`config.mk`:
```
export PLATFORM = asap7
export DESIGN_NAME = periph_bus_master
export DESIGN_NICKNAME = d
export VERILOG_FILES = /design/src/rtl/periph_bus_pkg.sv /design/src/rtl/periph_bus_master_addr_decode.sv /design/src/rtl/periph_bus_master.sv
export SDC_FILE = /design/constraint.sdc
export NUM_CORES = 1
export LEC_CHECK = 0
export ABC_AREA = 1
export BUFFER_PORTS_ARGS = -buffer_cell BUFx2_ASAP7_75t_R
export CORE_ASPECT_RATIO = 1.5
export CORE_MARGIN = 1
export CORE_UTILIZATION = 50
export CORNER = BC
export CTS_CLUSTER_DIAMETER = 8
export DETAILED_ROUTE_END_ITERATION = 10
export GPL_TIMING_DRIVEN = 0
export HOLD_SLACK_MARGIN = 2.0
export PLACE_DENSITY = 0.76
export SYNTH_ARGS = -nofsm -noshare
export SYNTH_HDL_FRONTEND = slang
export SYNTH_SLANG_ARGS = --single-unit
```
`constraint.sdc`:
```
# times in ps, capacitances in fF
create_clock -name clk_i -period 600 [get_ports clk_i]
set_clock_uncertainty 15 [all_clocks]
set_input_delay 90 -clock clk_i [delete_from_list [all_inputs] [get_ports clk_i]]
set_output_delay 90 -clock clk_i [all_outputs]
set_load 3 [all_outputs]
```
`src/rtl/periph_bus_pkg.sv`:
```
// Shared types and address map for the peripheral register bus.
package periph_bus_pkg;

    typedef enum logic [1:0] {
        IDLE   = 2'd0,
        ACCESS = 2'd1,
        WAIT   = 2'd2,
        RESP   = 2'd3
    } bus_state_e;

    localparam int          DATA_W       = 16;
    localparam int          SLOT_FIELD_W = 6;
    localparam logic [15:0] PERIPH_BASE  = 16'hFF00;

    localparam int unsigned SLOT_TIMER   = 0;

    localparam logic [1:0]  TIMER_COUNT  = 2'd0;
    localparam logic [1:0]  TIMER_PERIOD = 2'd1;
    localparam logic [1:0]  TIMER_CTRL   = 2'd2;
    localparam logic [1:0]  TIMER_STATUS = 2'd3;

endpackage

```
`src/rtl/periph_bus_master_addr_decode.sv`:
```
// Splits a CPU word address into window hit, slot number and register index.
module periph_addr_decode
    import periph_bus_pkg::*;
#(
    parameter int          N_SLOTS   = 4,
    parameter logic [15:0] BASE_ADDR = PERIPH_BASE
) (
    input  logic [15:0]             cpu_addr_i,
    output logic                    hit_o,
    output logic [SLOT_FIELD_W-1:0] slot_o,
    output logic [1:0]              reg_o
);

    logic [SLOT_FIELD_W-1:0] slot_field;

    assign slot_field = cpu_addr_i[7:2];
    assign slot_o     = slot_field;
    assign reg_o      = cpu_addr_i[1:0];
    assign hit_o      = (cpu_addr_i[15:8] == BASE_ADDR[15:8]) &&
                        ({26'd0, slot_field} < 32'(N_SLOTS));

endmodule

```
`src/rtl/periph_bus_master.sv`:
```
// Single-request CPU-to-peripheral bus master with one-hot slot chipselects.
// state  | meaning
// IDLE   | ready for a CPU request
// ACCESS | one-cycle strobe with chipselect/addr/write_data on the bus
// WAIT   | load only: chipselect held while read data settles
// RESP   | one-cycle cpu_done (with cpu_err on a miss)
module periph_bus_master
    import periph_bus_pkg::*;
#(
    parameter int          N_SLOTS      = 4,
    parameter logic [15:0] BASE_ADDR    = PERIPH_BASE,
    parameter int          READ_LATENCY = 1
) (
    input  logic                    clk_i,
    input  logic                    reset_n_i,
    input  logic                    cpu_req_i,
    input  logic                    cpu_we_i,
    input  logic [15:0]             cpu_addr_i,
    input  logic [15:0]             cpu_wdata_i,
    output logic                    cpu_ready_o,
    output logic                    cpu_done_o,
    output logic                    cpu_err_o,
    output logic [15:0]             cpu_rdata_o,
    output logic [1:0]              addr_o,
    output logic [15:0]             write_data_o,
    output logic                    write_en_o,
    output logic                    read_en_o,
    output logic [N_SLOTS-1:0]      chipselect_o,
    input  logic [16*N_SLOTS-1:0]   read_data_i
);

    bus_state_e              state_q;
    logic                    cpu_ready_q;
    logic                    cpu_done_q;
    logic                    cpu_err_q;
    logic [15:0]             cpu_rdata_q;
    logic [1:0]              addr_q;
    logic [15:0]             write_data_q;
    logic                    write_en_q;
    logic                    read_en_q;
    logic [N_SLOTS-1:0]      chipselect_q;
    logic [SLOT_FIELD_W-1:0] slot_q;
    logic                    we_q;
    logic [2:0]              wait_cnt_q;

    logic                    dec_hit;
    logic [SLOT_FIELD_W-1:0] dec_slot;
    logic [1:0]              dec_reg;
    logic [N_SLOTS-1:0]      cs_onehot;
    logic [15:0]             rd_slice;

    periph_addr_decode #(
        .N_SLOTS   (N_SLOTS),
        .BASE_ADDR (BASE_ADDR)
    ) u_decode (
        .cpu_addr_i (cpu_addr_i),
        .hit_o      (dec_hit),
        .slot_o     (dec_slot),
        .reg_o      (dec_reg)
    );

    always_comb begin
        cs_onehot = '0;
        for (int s = 0; s < N_SLOTS; s++) begin
            if (dec_slot == SLOT_FIELD_W'(s)) cs_onehot[s] = 1'b1;
        end
    end

    always_comb begin
        rd_slice = '0;
        for (int s = 0; s < N_SLOTS; s++) begin
            if (slot_q == SLOT_FIELD_W'(s)) rd_slice = read_data_i[16*s +: 16];
        end
    end

    always_ff @(posedge clk_i) begin
        if (!reset_n_i) begin
            state_q      <= IDLE;
            cpu_ready_q  <= 1'b1;
            cpu_done_q   <= 1'b0;
            cpu_err_q    <= 1'b0;
            cpu_rdata_q  <= '0;
            addr_q       <= '0;
            write_data_q <= '0;
            write_en_q   <= 1'b0;
            read_en_q    <= 1'b0;
            chipselect_q <= '0;
            slot_q       <= '0;
            we_q         <= 1'b0;
            wait_cnt_q   <= '0;
        end else begin
            // Strobes and completion are single-cycle pulses by construction.
            write_en_q <= 1'b0;
            read_en_q  <= 1'b0;
            cpu_done_q <= 1'b0;
            cpu_err_q  <= 1'b0;
            unique case (state_q)
                IDLE: begin
                    if (cpu_req_i) begin
                        cpu_ready_q <= 1'b0;
                        cpu_rdata_q <= '0;
                        we_q        <= cpu_we_i;
                        slot_q      <= dec_slot;
                        if (dec_hit) begin
                            state_q      <= ACCESS;
                            chipselect_q <= cs_onehot;
                            addr_q       <= dec_reg;
                            write_data_q <= cpu_wdata_i;
                            write_en_q   <= cpu_we_i;
                            read_en_q    <= !cpu_we_i;
                        end else begin
                            state_q    <= RESP;
                            cpu_done_q <= 1'b1;
                            cpu_err_q  <= 1'b1;
                        end
                    end
                end
                ACCESS: begin
                    if (we_q) begin
                        state_q      <= RESP;
                        cpu_done_q   <= 1'b1;
                        chipselect_q <= '0;
                        addr_q       <= '0;
                        write_data_q <= '0;
                    end else begin
                        state_q    <= WAIT;
                        wait_cnt_q <= 3'(READ_LATENCY - 1);
                    end
                end
                WAIT: begin
                    if (wait_cnt_q == 3'd0) begin
                        state_q      <= RESP;
                        cpu_done_q   <= 1'b1;
                        cpu_rdata_q  <= rd_slice;
                        chipselect_q <= '0;
                        addr_q       <= '0;
                        write_data_q <= '0;
                    end else begin
                        wait_cnt_q <= wait_cnt_q - 3'd1;
                    end
                end
                RESP: begin
                    state_q     <= IDLE;
                    cpu_ready_q <= 1'b1;
                end
                default: state_q <= IDLE;
            endcase
        end
    end

    assign cpu_ready_o  = cpu_ready_q;
    assign cpu_done_o   = cpu_done_q;
    assign cpu_err_o    = cpu_err_q;
    assign cpu_rdata_o  = cpu_rdata_q;
    assign addr_o       = addr_q;
    assign write_data_o = write_data_q;
    assign write_en_o   = write_en_q;
    assign read_en_o    = read_en_q;
    assign chipselect_o = chipselect_q;

endmodule

```
Yosys cells after proc, flatten, opt, wreduce, memory -nomap -nowiden. Index checks and enable logic that the tools add are counted.

Add/sub/neg operators: 1. Multiply operators: 0. Divide/modulo/power cells: 0. Order comparisons: 1. Equality and inequality tests: 16. Shifts and indexed selects: 0. Mux-type cells: 41. Bitwise operators: 0. Reduce and logical (&&, ||, !) cells: 18.

Operator list (count): $mux W16 (10); $pmux W16 S3 (1); $pmux W16 S2 (1); $eq A6 B2 Y1 const B (4); $mux W4 (4); $mux W2 (7); $eq A6 B1 Y1 const B (2); $logic_not A6 Y1 (2); $ne A2 B2 Y1 const B (6); $pmux W4 S3 (1); $mux W1 (10); $eq A8 B8 Y1 const B (1); $pmux W2 S4 (1); $reduce_and A2 Y1 (4); $lt A6 B3 Y1 const B (1); $mux W3 (2); $pmux W2 S3 (1); $pmux W3 S2 (1); $reduce_and A3 Y1 (2); $reduce_bool A2 Y1 (3); $reduce_and A5 Y1 (1); $eq A2 B2 Y1 const B (2); $reduce_and A4 Y1 (1); $logic_not A3 Y1 (1); 8 further kinds (8).

Register bits: 55. Latch bits: 0. Memory bits (writable): 0. Memory bits (read-only): 0. Word-level logic and storage cells: 90. Memories kept: 0.

Logic depth before layout (Yosys ltp). Gate-level depths: netlist (run 1).

Depth after elaboration: 7. Mapped depth: 9. Mapped depth without buffers: 8.

Cells and area by module. A second synthesis (run 1) with hierarchy kept.

Cells, all modules: 472. Area, all modules: 55.419 um2.

By module, submodules not included: periph_bus_master (times used 1, cells each 454, area each 53.348 um2); periph_addr_decode (times used 1, cells each 18, area each 2.070 um2).

Worst setup path after synthesis (run 1). No wires, ideal clock.

Path kind: input -> register. Start: input cpu_addr_i[13]. End: register write_data_q[10] (netlist: write_data_o[10]). Arrival time: 199.0 ps. Path slack: 374.4 ps. Cell stages on the path: 7. Path buffers: 1. Cell sequence: NAND2x1 NOR2x1 NAND2x1 OAI21x1 BUFx2 NAND3x1 AOI21x1.

Longest elaborated chain between the ends: 4.

Ends and longest elaborated chain: start, declared (RTL line periph_bus_master.sv:18) `input logic [15:0] cpu_addr_i,`; $eq A8 B8 Y1 (RTL line periph_bus_master_addr_decode.sv:19) `assign hit_o = (cpu_addr_i[15:8] == BASE_ADDR[15:8]) &&`; $logic_and A1 B1 Y1 (RTL line periph_bus_master_addr_decode.sv:19); $ne A2 B2 Y1 (no source line); $reduce_and A5 Y1 (no source line); end signal, assigned (RTL line periph_bus_master.sv:108) `write_data_q <= cpu_wdata_i;`; end, declared (RTL line periph_bus_master.sv:38) `logic [15:0] write_data_q;`.

Every way passes these cells. A chain may end at the register's enable or synchronous reset.

Worst setup path in the final report (run 1).
Start: register state_q[1]. End: register addr_q[0] (netlist: addr_o[0]).

Longest elaborated chain between the ends: 3. Elaborated cells on any way between the ends: 10. Those cells by class: eq/ne: 6; mux: 1; reduce/logical: 3.

Ends and longest elaborated chain: start, declared (RTL line periph_bus_master.sv:32) `bus_state_e state_q;`; start signal, assigned (RTL line periph_bus_master.sv:78) `state_q <= IDLE;`; start signal, assigned (RTL line periph_bus_master.sv:105) `state_q <= ACCESS;`; start signal, assigned (RTL line periph_bus_master.sv:112) `state_q <= RESP;`; $eq A2 B1 Y1, or another cell as far along (RTL line periph_bus_master.sv:97) `unique case (state_q)`; $ne A2 B2 Y1 (no source line) or $reduce_bool A3 Y1 (tied branches); $reduce_and A5 Y1 (no source line); end signal, assigned (RTL line periph_bus_master.sv:107) `addr_q <= dec_reg;`; end, declared (RTL line periph_bus_master.sv:37) `logic [1:0] addr_q;`.

Several ways; a longest one is shown, not always the timed one.

==> metrics, run 1 <==
status=finished, final reports clean; Max Cap Viol=0; clock slew at reported path FFs=24 ps; hold path endpoint=cpu_ready_o; largest net degree at the start of global routing=19; syn_nets=551; Leakage=0.0426 uW; Req. time, crit path=620 ps; Rel. slew slack=81.1%; clock sinks=55; RePlAce Congestion=0.555; post_cts resized=0; cell area after synthesis=56.9 sq um; min-delay src=cpu_ready_o; R2R Path Start=state_q[1]; Initial Utilization=50.8%; Via Count=4226; layout cell share with drive strength beyond 1=33.0%; antenna diode count=0; Crit. End Element=register; RR Endpoint=addr_o[0]; Yosys reg bits=55; final setup TNS=0 ps; CTS max path bufs=2; H-tree depth=2; hold depth=2; port bufs=141; Max stage delay cell, worst path=DFFHQNx1; global-route usage over all layers=9.80%; Die ar.=161 sq um; Seq/Total Area, Yosys=28.2%; hold buffers post-CTS=0; area share of the largest cell type after synthesis=28.2%; Worst Hold Class=reg -> reg; Cell Pwr Density=7510 nW/um^2; synth warn=1; Slew @ Worst Pin=60.6 ps; first-pass GRT wire length=2020 microns; CTS Buf Count=5; final antenna-violating net count=0; dpl ws=350 ps; area grow syn2layout=24.7%; core area=112 sq um; num ports=143; worst skew pair latency=46 ps; RSZ-0062 raised after global routing=false; Post-Syn Area per Cell=0.126 sq um; WHS=30.1 ps; final setup fails=0; area leader, netlist=DFFHQNx1; Pre-antenna DRT Iters=4; R2R setup slack=372 ps; max incr delay on CP=59 ps; Nets=699; wire length per cell=1.81 microns; CTS Root Cell=BUFx4; Worst Setup Path Type=reg -> reg; die width=10.7 microns; final worst path period need=228 ps; total wire length=1260 microns; # DRC=0; Iteration-0 DRC Markers=56; vias in the first global route=4576; Startpoint Class=register; worst reg-to-reg path cell count=9; Die H=15.1 microns; Peak Freq=4390 MHz; Non-Filler Instances=696; most frequent CP cell=NAND2x1; final setup margin=372 ps; setup bufs post-CTS=0; GR Overflow Total=0; number of distinct library cells after synthesis=23; crit path cell chain=NAND2x1 -> NOR2x1 -> NOR2x1 -> NAND2x2 -> INVx2 -> NAND2x1 -> BUFx3 -> NAND2x1 -> AOI21x1; Hold Fails Final Rpt=0; Max Transition Viols Final=0; Crit path arrival time=247 ps; dpl hpwl=1080 microns; period utilisation layout=38.0%; TritonCTS clock tree=built; drt via density=6.07; placed cells=688; worst vdd ir=2110 uV; synthesized instance count=451; crit path max fanout=10; Synth area leaders=DFFHQNx1, NAND3x1, NAND2x1; # rows=48
-- stage by stage --
step	power [uW]	area, sq um	util (%)
after detailed placement	466	70.0	62.5
after global placement	463	70.0	62.5
after CTS	536	71.0	63.4
final	533	71.0	63.4
after floorplan	412	56.9	-
after global routing	551	71.0	63.4
-- layout make-up --
type	count	area, sq um
plain buffers	30	2.41
clock buffers	5	0.510
clock inverters	3	0.496
fillers	618	41.0
inverters	60	2.65
multi-input cells	306	35.8
flip-flops and latches	55	16.0
well taps	96	2.80
repair buffers	141	10.3
-- state kept, by name (all words and copies together), names as in the netlist --
name          cells
chipselect_o      4
we_q              1
write_en_o        1
cpu_err_o         1
cpu_done_o        1
addr_o            2
cpu_rdata_o      16
cpu_ready_o       1
slot_q            6
state_q           2
read_en_o         1
write_data_o     16
wait_cnt_q        3
-- where the power goes --
group	internal, uW	total, uW	switching, uW
clock	24.3	74.3	50.1
sequential	167	177	9.85
combinational	90.3	282	191
total	282	533	251
-- cell usage after synthesis, drive strengths merged --
cell type / instances
AO21: 3
BUF: 30
INV: 60
NOR3: 3
NAND3: 86
OAI21: 22
AND2: 3
OA211: 6
AND3: 18
NAND2: 93
NOR2: 19
OA21: 5
OR4: 1
AOI21: 43
DFFHQN: 55
AND5: 1
AOI211: 2
AND4: 1
-- worst max path at each step --
stage / start / end / slack [ps]
after global placement: cpu_addr_i[13] / write_data_o[4] / 351
after floorplan: cpu_addr_i[13] / write_data_o[10] / 374
after global routing: state_q[1] / write_data_o[15] / 362
final: state_q[1] / addr_o[0] / 372
after CTS: state_q[1] / addr_o[0] / 373
after detailed placement: cpu_addr_i[13] / write_data_o[4] / 350
-- cells by family after synthesis --
family                 Yosys count  synth area share [%]
flip-flops                      55                  28.2
buffers and inverters           90                  8.89
AND/OR/NAND/NOR                225                  46.4
AO/OA/AOI/OAI                   81                  16.5
-- worst max-delay path, delay by kind of cell, from the launching register on --
kind / cells / cell delay [ps]
and+or+nand+nor: 6 / 94
DFF: 1 / 59
buffers and inverters: 2 / 35
AOI/OAI and AO/OA: 1 / 10
-- metal layers --
metal | global-route usage [%] | share of wire [%] | wire length (microns)
M5 | 4.62 | 7.5 | 94
M4 | 2.97 | 8.6 | 108
M3 | 22.4 | 54 | 678
M2 | 17.1 | 30 | 378
M6 | 0 | 0 | 0
M7 | 0 | 0 | 0
-- cells in the final DEF (no fill, tap or decap), types with 5 or more instances in the layout --
cell      count
BUFx2       164
NOR2x1       17
AOI21x1      43
OA21x2        5
INVx1        58
NAND2x1      92
OA211x2       6
AND3x1       18
DFFHQNx1     55
BUFx4         5
BUFx3         5
NAND3x1      86
OAI21x1      22
(Power assumes the default switching activity.)
==> inputs of run 2 (changes only) <==
--- a/config.mk
+++ b/config.mk
@@ -9,7 +9,7 @@
 export BUFFER_PORTS_ARGS = -buffer_cell BUFx2_ASAP7_75t_R
 export CORE_ASPECT_RATIO = 1.5
 export CORE_MARGIN = 1
-export CORE_UTILIZATION = 50
+export CORE_UTILIZATION = 48
 export CORNER = BC
 export CTS_CLUSTER_DIAMETER = 8
 export DETAILED_ROUTE_END_ITERATION = 10
==> constraint.sdc (replaced) <==
# times in ps, capacitances in fF
create_clock -name clk_i -period 190 [get_ports clk_i]
set_clock_uncertainty 15 [all_clocks]
set_input_delay 28.5 -clock clk_i [delete_from_list [all_inputs] [get_ports clk_i]]
set_output_delay 28.5 -clock clk_i [all_outputs]
set_load 3 [all_outputs]
==> metrics, run 2 (synthesis gave the netlist of run 1 again) <==
Pre-antenna DRT Iters=3; Hold Fails Final Rpt=0; vias in the first global route=4842; dpl hpwl=1090 microns; Rel. slew slack=82.5%; port bufs=141; WP depth=9; Non-Filler Instances=778; Clk pwr share=11.4%; placed cells=690; final setup margin=-14.2 ps; Critical path destination=write_data_o[12]; final antenna-violating net count=0; wire length per cell=1.77 microns; Via Count=4657; status=finished, violations left; area grow syn2layout=41.5%; layout cell share with drive strength beyond 1=47.5%; Startpoint Class=register; net switching power=878 uW; Crit path arrival time=223 ps; Cell Pwr Density=23800 nW/um^2; Die H=15.3 microns; largest net degree at the start of global routing=17; # rows=49; Slew @ Worst Pin=56.1 ps; sequential power share=29.2%; Max stage delay cell, worst path=DFFHQNx2; CTS Root Cell=BUFx4; first-pass GRT wire length=2170 microns; R2R setup slack=-14 ps; RSZ-0062 raised after global routing=true; Pint=1040 uW; final setup fails=32; Max Transition Viols Final=0; total wire length=1380 microns; antenna diode count=0; Crit. End Element=register; Worst Setup Path Type=reg -> reg; GR Overflow Total=0; worst vdd ir=8030 uV; failing checks=negative setup slack; Nets=779; most frequent cells in the layout=BUFx2, NAND3x1, INVx1, NAND2x1, DFFHQNx1; switching share of power=45.7%; clock sinks=55; CTS Buf Count=5; die width=10.9 microns; Max Cap Viol=0; final worst path period need=204 ps; most frequent CP cell=NAND2x2; core area=117 sq um; Die ar.=167 sq um; CTS max path bufs=2; num ports=143; clock slew at reported path FFs=24 ps; period utilisation layout=107%; Peak Freq=4900 MHz; worst setup path startpoint=state_q[0]; Req. time, crit path=208 ps; critical path buffer and inverter count=3; combinational power share=59.4%; global-route usage over all layers=10.1%; commonest non-fill, non-tap cell in the layout=BUFx2; delay-heaviest family, CP=flip-flops; Leakage=0.0518 uW; crit path max fanout=5; TritonCTS clock tree=built; Worst Hold Class=in -> reg; worst skew pair latency=46 ps; drt via density=5.99; min-delay src=read_data_i[36]; # DRC=0; final setup TNS=-252 ps; Iteration-0 DRC Markers=54; worst reg-to-reg path cell count=9; R2R Path Start=state_q[0]; crit path cell chain=BUFx3 -> AOI21x1 -> NOR2x2 -> NAND2x2 -> INVx3 -> NAND2x2 -> BUFx6f -> NAND2x2 -> AOI21x1; Initial Utilization=48.6%; RR Endpoint=write_data_o[12]; H-tree depth=2; max incr delay on CP=56 ps; RePlAce Congestion=0.555
==> run 2: how the worst min path moves through the flow <==
stage / end / slack (ps) / cells past startpoint
detailed placement: cpu_ready_o / 29 / 2
global placement: cpu_ready_o / 29 / 2
CTS: cpu_rdata_o[5] / 2 / 5
finish: cpu_rdata_o[4] / 3 / 5
floorplan: write_en_o / 16 / 1
global route: cpu_rdata_o[6] / 2 / 5
==> run 2: layer usage <==
layer / vias up / GRT usage [%] / routed length [microns]
M3: 232 / 24.8 / 777
M1: 1921 / - / -
M6: 0 / 0 / 0
M5: 2 / 3.79 / 86
M7: - / 0 / 0
M2: 2411 / 17.1 / 425
M4: 91 / 2.50 / 89
==> run 2: through the flow <==
step / hold slack, ps / util [%] / area, sq um / worst slack (ps) / power [uW]
after floorplan: 16.3 / - / 58.1 / -13.8 / 1350
after global placement: 28.8 / 60.8 / 71.2 / -27.1 / 1510
after detailed placement: 28.7 / 60.8 / 71.2 / -26.5 / 1520
after CTS: 2.08 / 66.4 / 77.8 / -11.8 / 1840
after global routing: 2.11 / 68.7 / 80.5 / -20.5 / 1980
final: 2.80 / 68.7 / 80.5 / -14.2 / 1920
==> run 2: worst register-to-register path: stages, from the launching register on <==
cell and delay (ps):
DFFHQNx2 56, BUFx3 20, AOI21x1 12, NOR2x2 11, NAND2x2 11, INVx3 10, NAND2x2 18, BUFx6f 22
NAND2x2 8, AOI21x1 9
==> run 2: power groups by stage <==
stage                     logic, uW  registers (uW)  clock network (uW)
after detailed placement        937             580                   0
after floorplan                 771             577                   0
after global placement          927             580                   0
after global routing           1180             563                 233
after CTS                      1060             561                 223
final                          1140             560                 220
==> run 2: timing repair <==
| action | 4_1_cts | 5_1_grt |
|---|---|---|
| hold buffers | 50 | 4 |
| pin swaps | 6 | 10 |
| setup buffers | 12 | 11 |
| resized for setup | 29 | 28 |
| endpoints found under the hold margin | 36 | 4 |
| setup endpoints to repair | 39 | 43 |
| gates cloned | 3 | 0 |
==> run 2: layout make-up <==
cell class	instances	area (sq um)
sequential	55	16.1
buffer	30	3.19
timing repair buffer	221	16.8
clock inverter	1	0.0729
clock buffer	7	0.656
inverter	60	2.73
multi-input combinational	306	38.1
fill	617	36.7
tap	98	2.86
==> inputs of run 3 (changes only) <==
--- a/config.mk
+++ b/config.mk
@@ -19,3 +19,4 @@
 export SYNTH_ARGS = -nofsm -noshare
 export SYNTH_HDL_FRONTEND = slang
 export SYNTH_SLANG_ARGS = --single-unit
+export TNS_END_PERCENT = 1
==> metrics, run 3 (synthesis gave the netlist of run 1 again) <==
routed length on M3=741 microns; register area=16.1 sq um; layout cell share with drive strength beyond 1=42.2%; failing checks=negative setup slack; Worst Hold Class=in -> reg; Crit path arrival time=222 ps; Nets=775; largest net degree at the start of global routing=18; Tot Pwr=1970 uW; Leakage=0.0490 uW; final setup margin=-13.8 ps; crit path max fanout=5; antenna diode count=0; clock slew at reported path FFs=25 ps; WL M4=92 microns; total wire length=1370 microns; Pre-antenna DRT Iters=4; wire length per cell=1.77 microns; Via Count=4604; most frequent cells in the layout=BUFx2, NAND2x1, NAND3x1; drt via density=5.95; Startpoint Class=register; Max Cap Viol=0; die width=10.9 microns; Slew @ Worst Pin=57.9 ps; final antenna-violating net count=0; CTS max path bufs=2; Max Transition Viols Final=0; # DRC=0; Iteration-0 DRC Markers=40; worst vdd ir=9000 uV; CTS Buf Count=5; dpl hpwl=1080 microns; global-route usage over all layers=10.2%; Worst Setup Path Type=reg -> reg; Hold Fails Final Rpt=0; first-pass GRT wire length=2210 microns; # rows=49; core area=117 sq um; area of the multi-input gates=36.2 sq um; CTS Root Cell=BUFx4; RePlAce Congestion=0.565; Cell Pwr Density=25000 nW/um^2; GR Overflow Total=0; H-tree depth=2; vias in the first global route=4885; routed length on M2=453 microns; WHS=2.91 ps; worst skew pair latency=45 ps; TritonCTS clock tree=built; Initial Utilization=48.6%; commonest non-fill, non-tap cell in the layout=BUFx2; Die H=15.3 microns; RSZ-0062 raised after global routing=true; final worst path period need=204 ps; Req. time, crit path=208 ps; status=finished, violations left; area grow syn2layout=38.1%; dpl ws=-30.6 ps; num ports=143; Core Util, Final=67.1%; clock sinks=55; port bufs=141; Crit. End Element=register; final setup fails=33; Rel. slew slack=81.9%; fill cell count=601; period utilisation layout=107%; Peak Freq=4910 MHz; Die ar.=167 sq um
[run 3: cell types whose count changed in the layout (fill, tap and decap cells not counted), moves of 2 or more]
| cell | before | now |
|---|---|---|
| BUFx12f | 2 | 0 |
| BUFx2 | 206 | 216 |
| BUFx24 | 0 | 2 |
| BUFx3 | 33 | 19 |
| NAND2x1 | 55 | 88 |
| NAND2x2 | 38 | 5 |
[run 3: layout make-up]
cell class / instances / area share, %
multi-input combinational: 306 / 46.1
timing repair buffer: 217 / 20.6
sequential: 55 / 20.4
buffer: 30 / 3.71
tap: 98 / 3.64
inverter: 60 / 3.45
clock buffer: 8 / 2.06
[run 3: worst max-delay path, cell delays in order (launching register included)]
cell      delay, ps
DFFHQNx2         52
BUFx6f           16
NAND2x2          11
NOR2x2           13
NOR2x2            9
NAND2x2          12
INVx3            10
NAND2x2          16
BUFx6f           18
NAND2x1           8
AOI21x1           9
[run 3: through the flow]
stage          std cells  instance area (sq um)  setup TNS (ps)
6_report             774                   78.6            -368
5_1_grt              774                   78.6            -575
4_1_cts              766                   77.8            -365
3_5_place_dp         690                   70.1            -932
3_3_place_gp         690                   70.1            -892
2_1_floorplan        451                   57.0            -432
[run 3: what timing repair did]
action | in CTS | in global routing
pin swaps | 3 | 1
hold buffers | 58 | 7
resized for setup | 33 | 6
setup buffers | 7 | 1
cloned | 3 | 0
setup endpoints to repair | 45 | 44
endpoints found under the hold margin | 43 | 6
[run 3: final timing paths]
| kind | start | to | slack [ps] | cells after the start |
|---|---|---|---|---|
| setup / recovery | state_q[0] | addr_o[0] | -14 | 10 |
| hold / removal | read_data_i[23] | cpu_rdata_o[7] | 3 | 5 |
| setup reg to reg | state_q[0] | addr_o[0] | -14 | 10 |
| hold reg to reg | chipselect_o[3] | chipselect_o[3] | 29 | 3 |
[run 3: routing by layer]
metal	GRT usage [%]	vias to the layer above	part of all wire (%)
M5	3.94	0	6.1
M1	-	1913	-
M4	2.28	83	6.7
M6	0	0	0
M7	0	-	0
M2	18.6	2383	33
M3	24.2	225	54
[run 3: where the power goes]
group | switching [uW] | internal (uW) | total (uW)
clock | 151 | 239 | 390
sequential | 31.6 | 529 | 560
combinational | 642 | 375 | 1020
total | 825 | 1140 | 1970
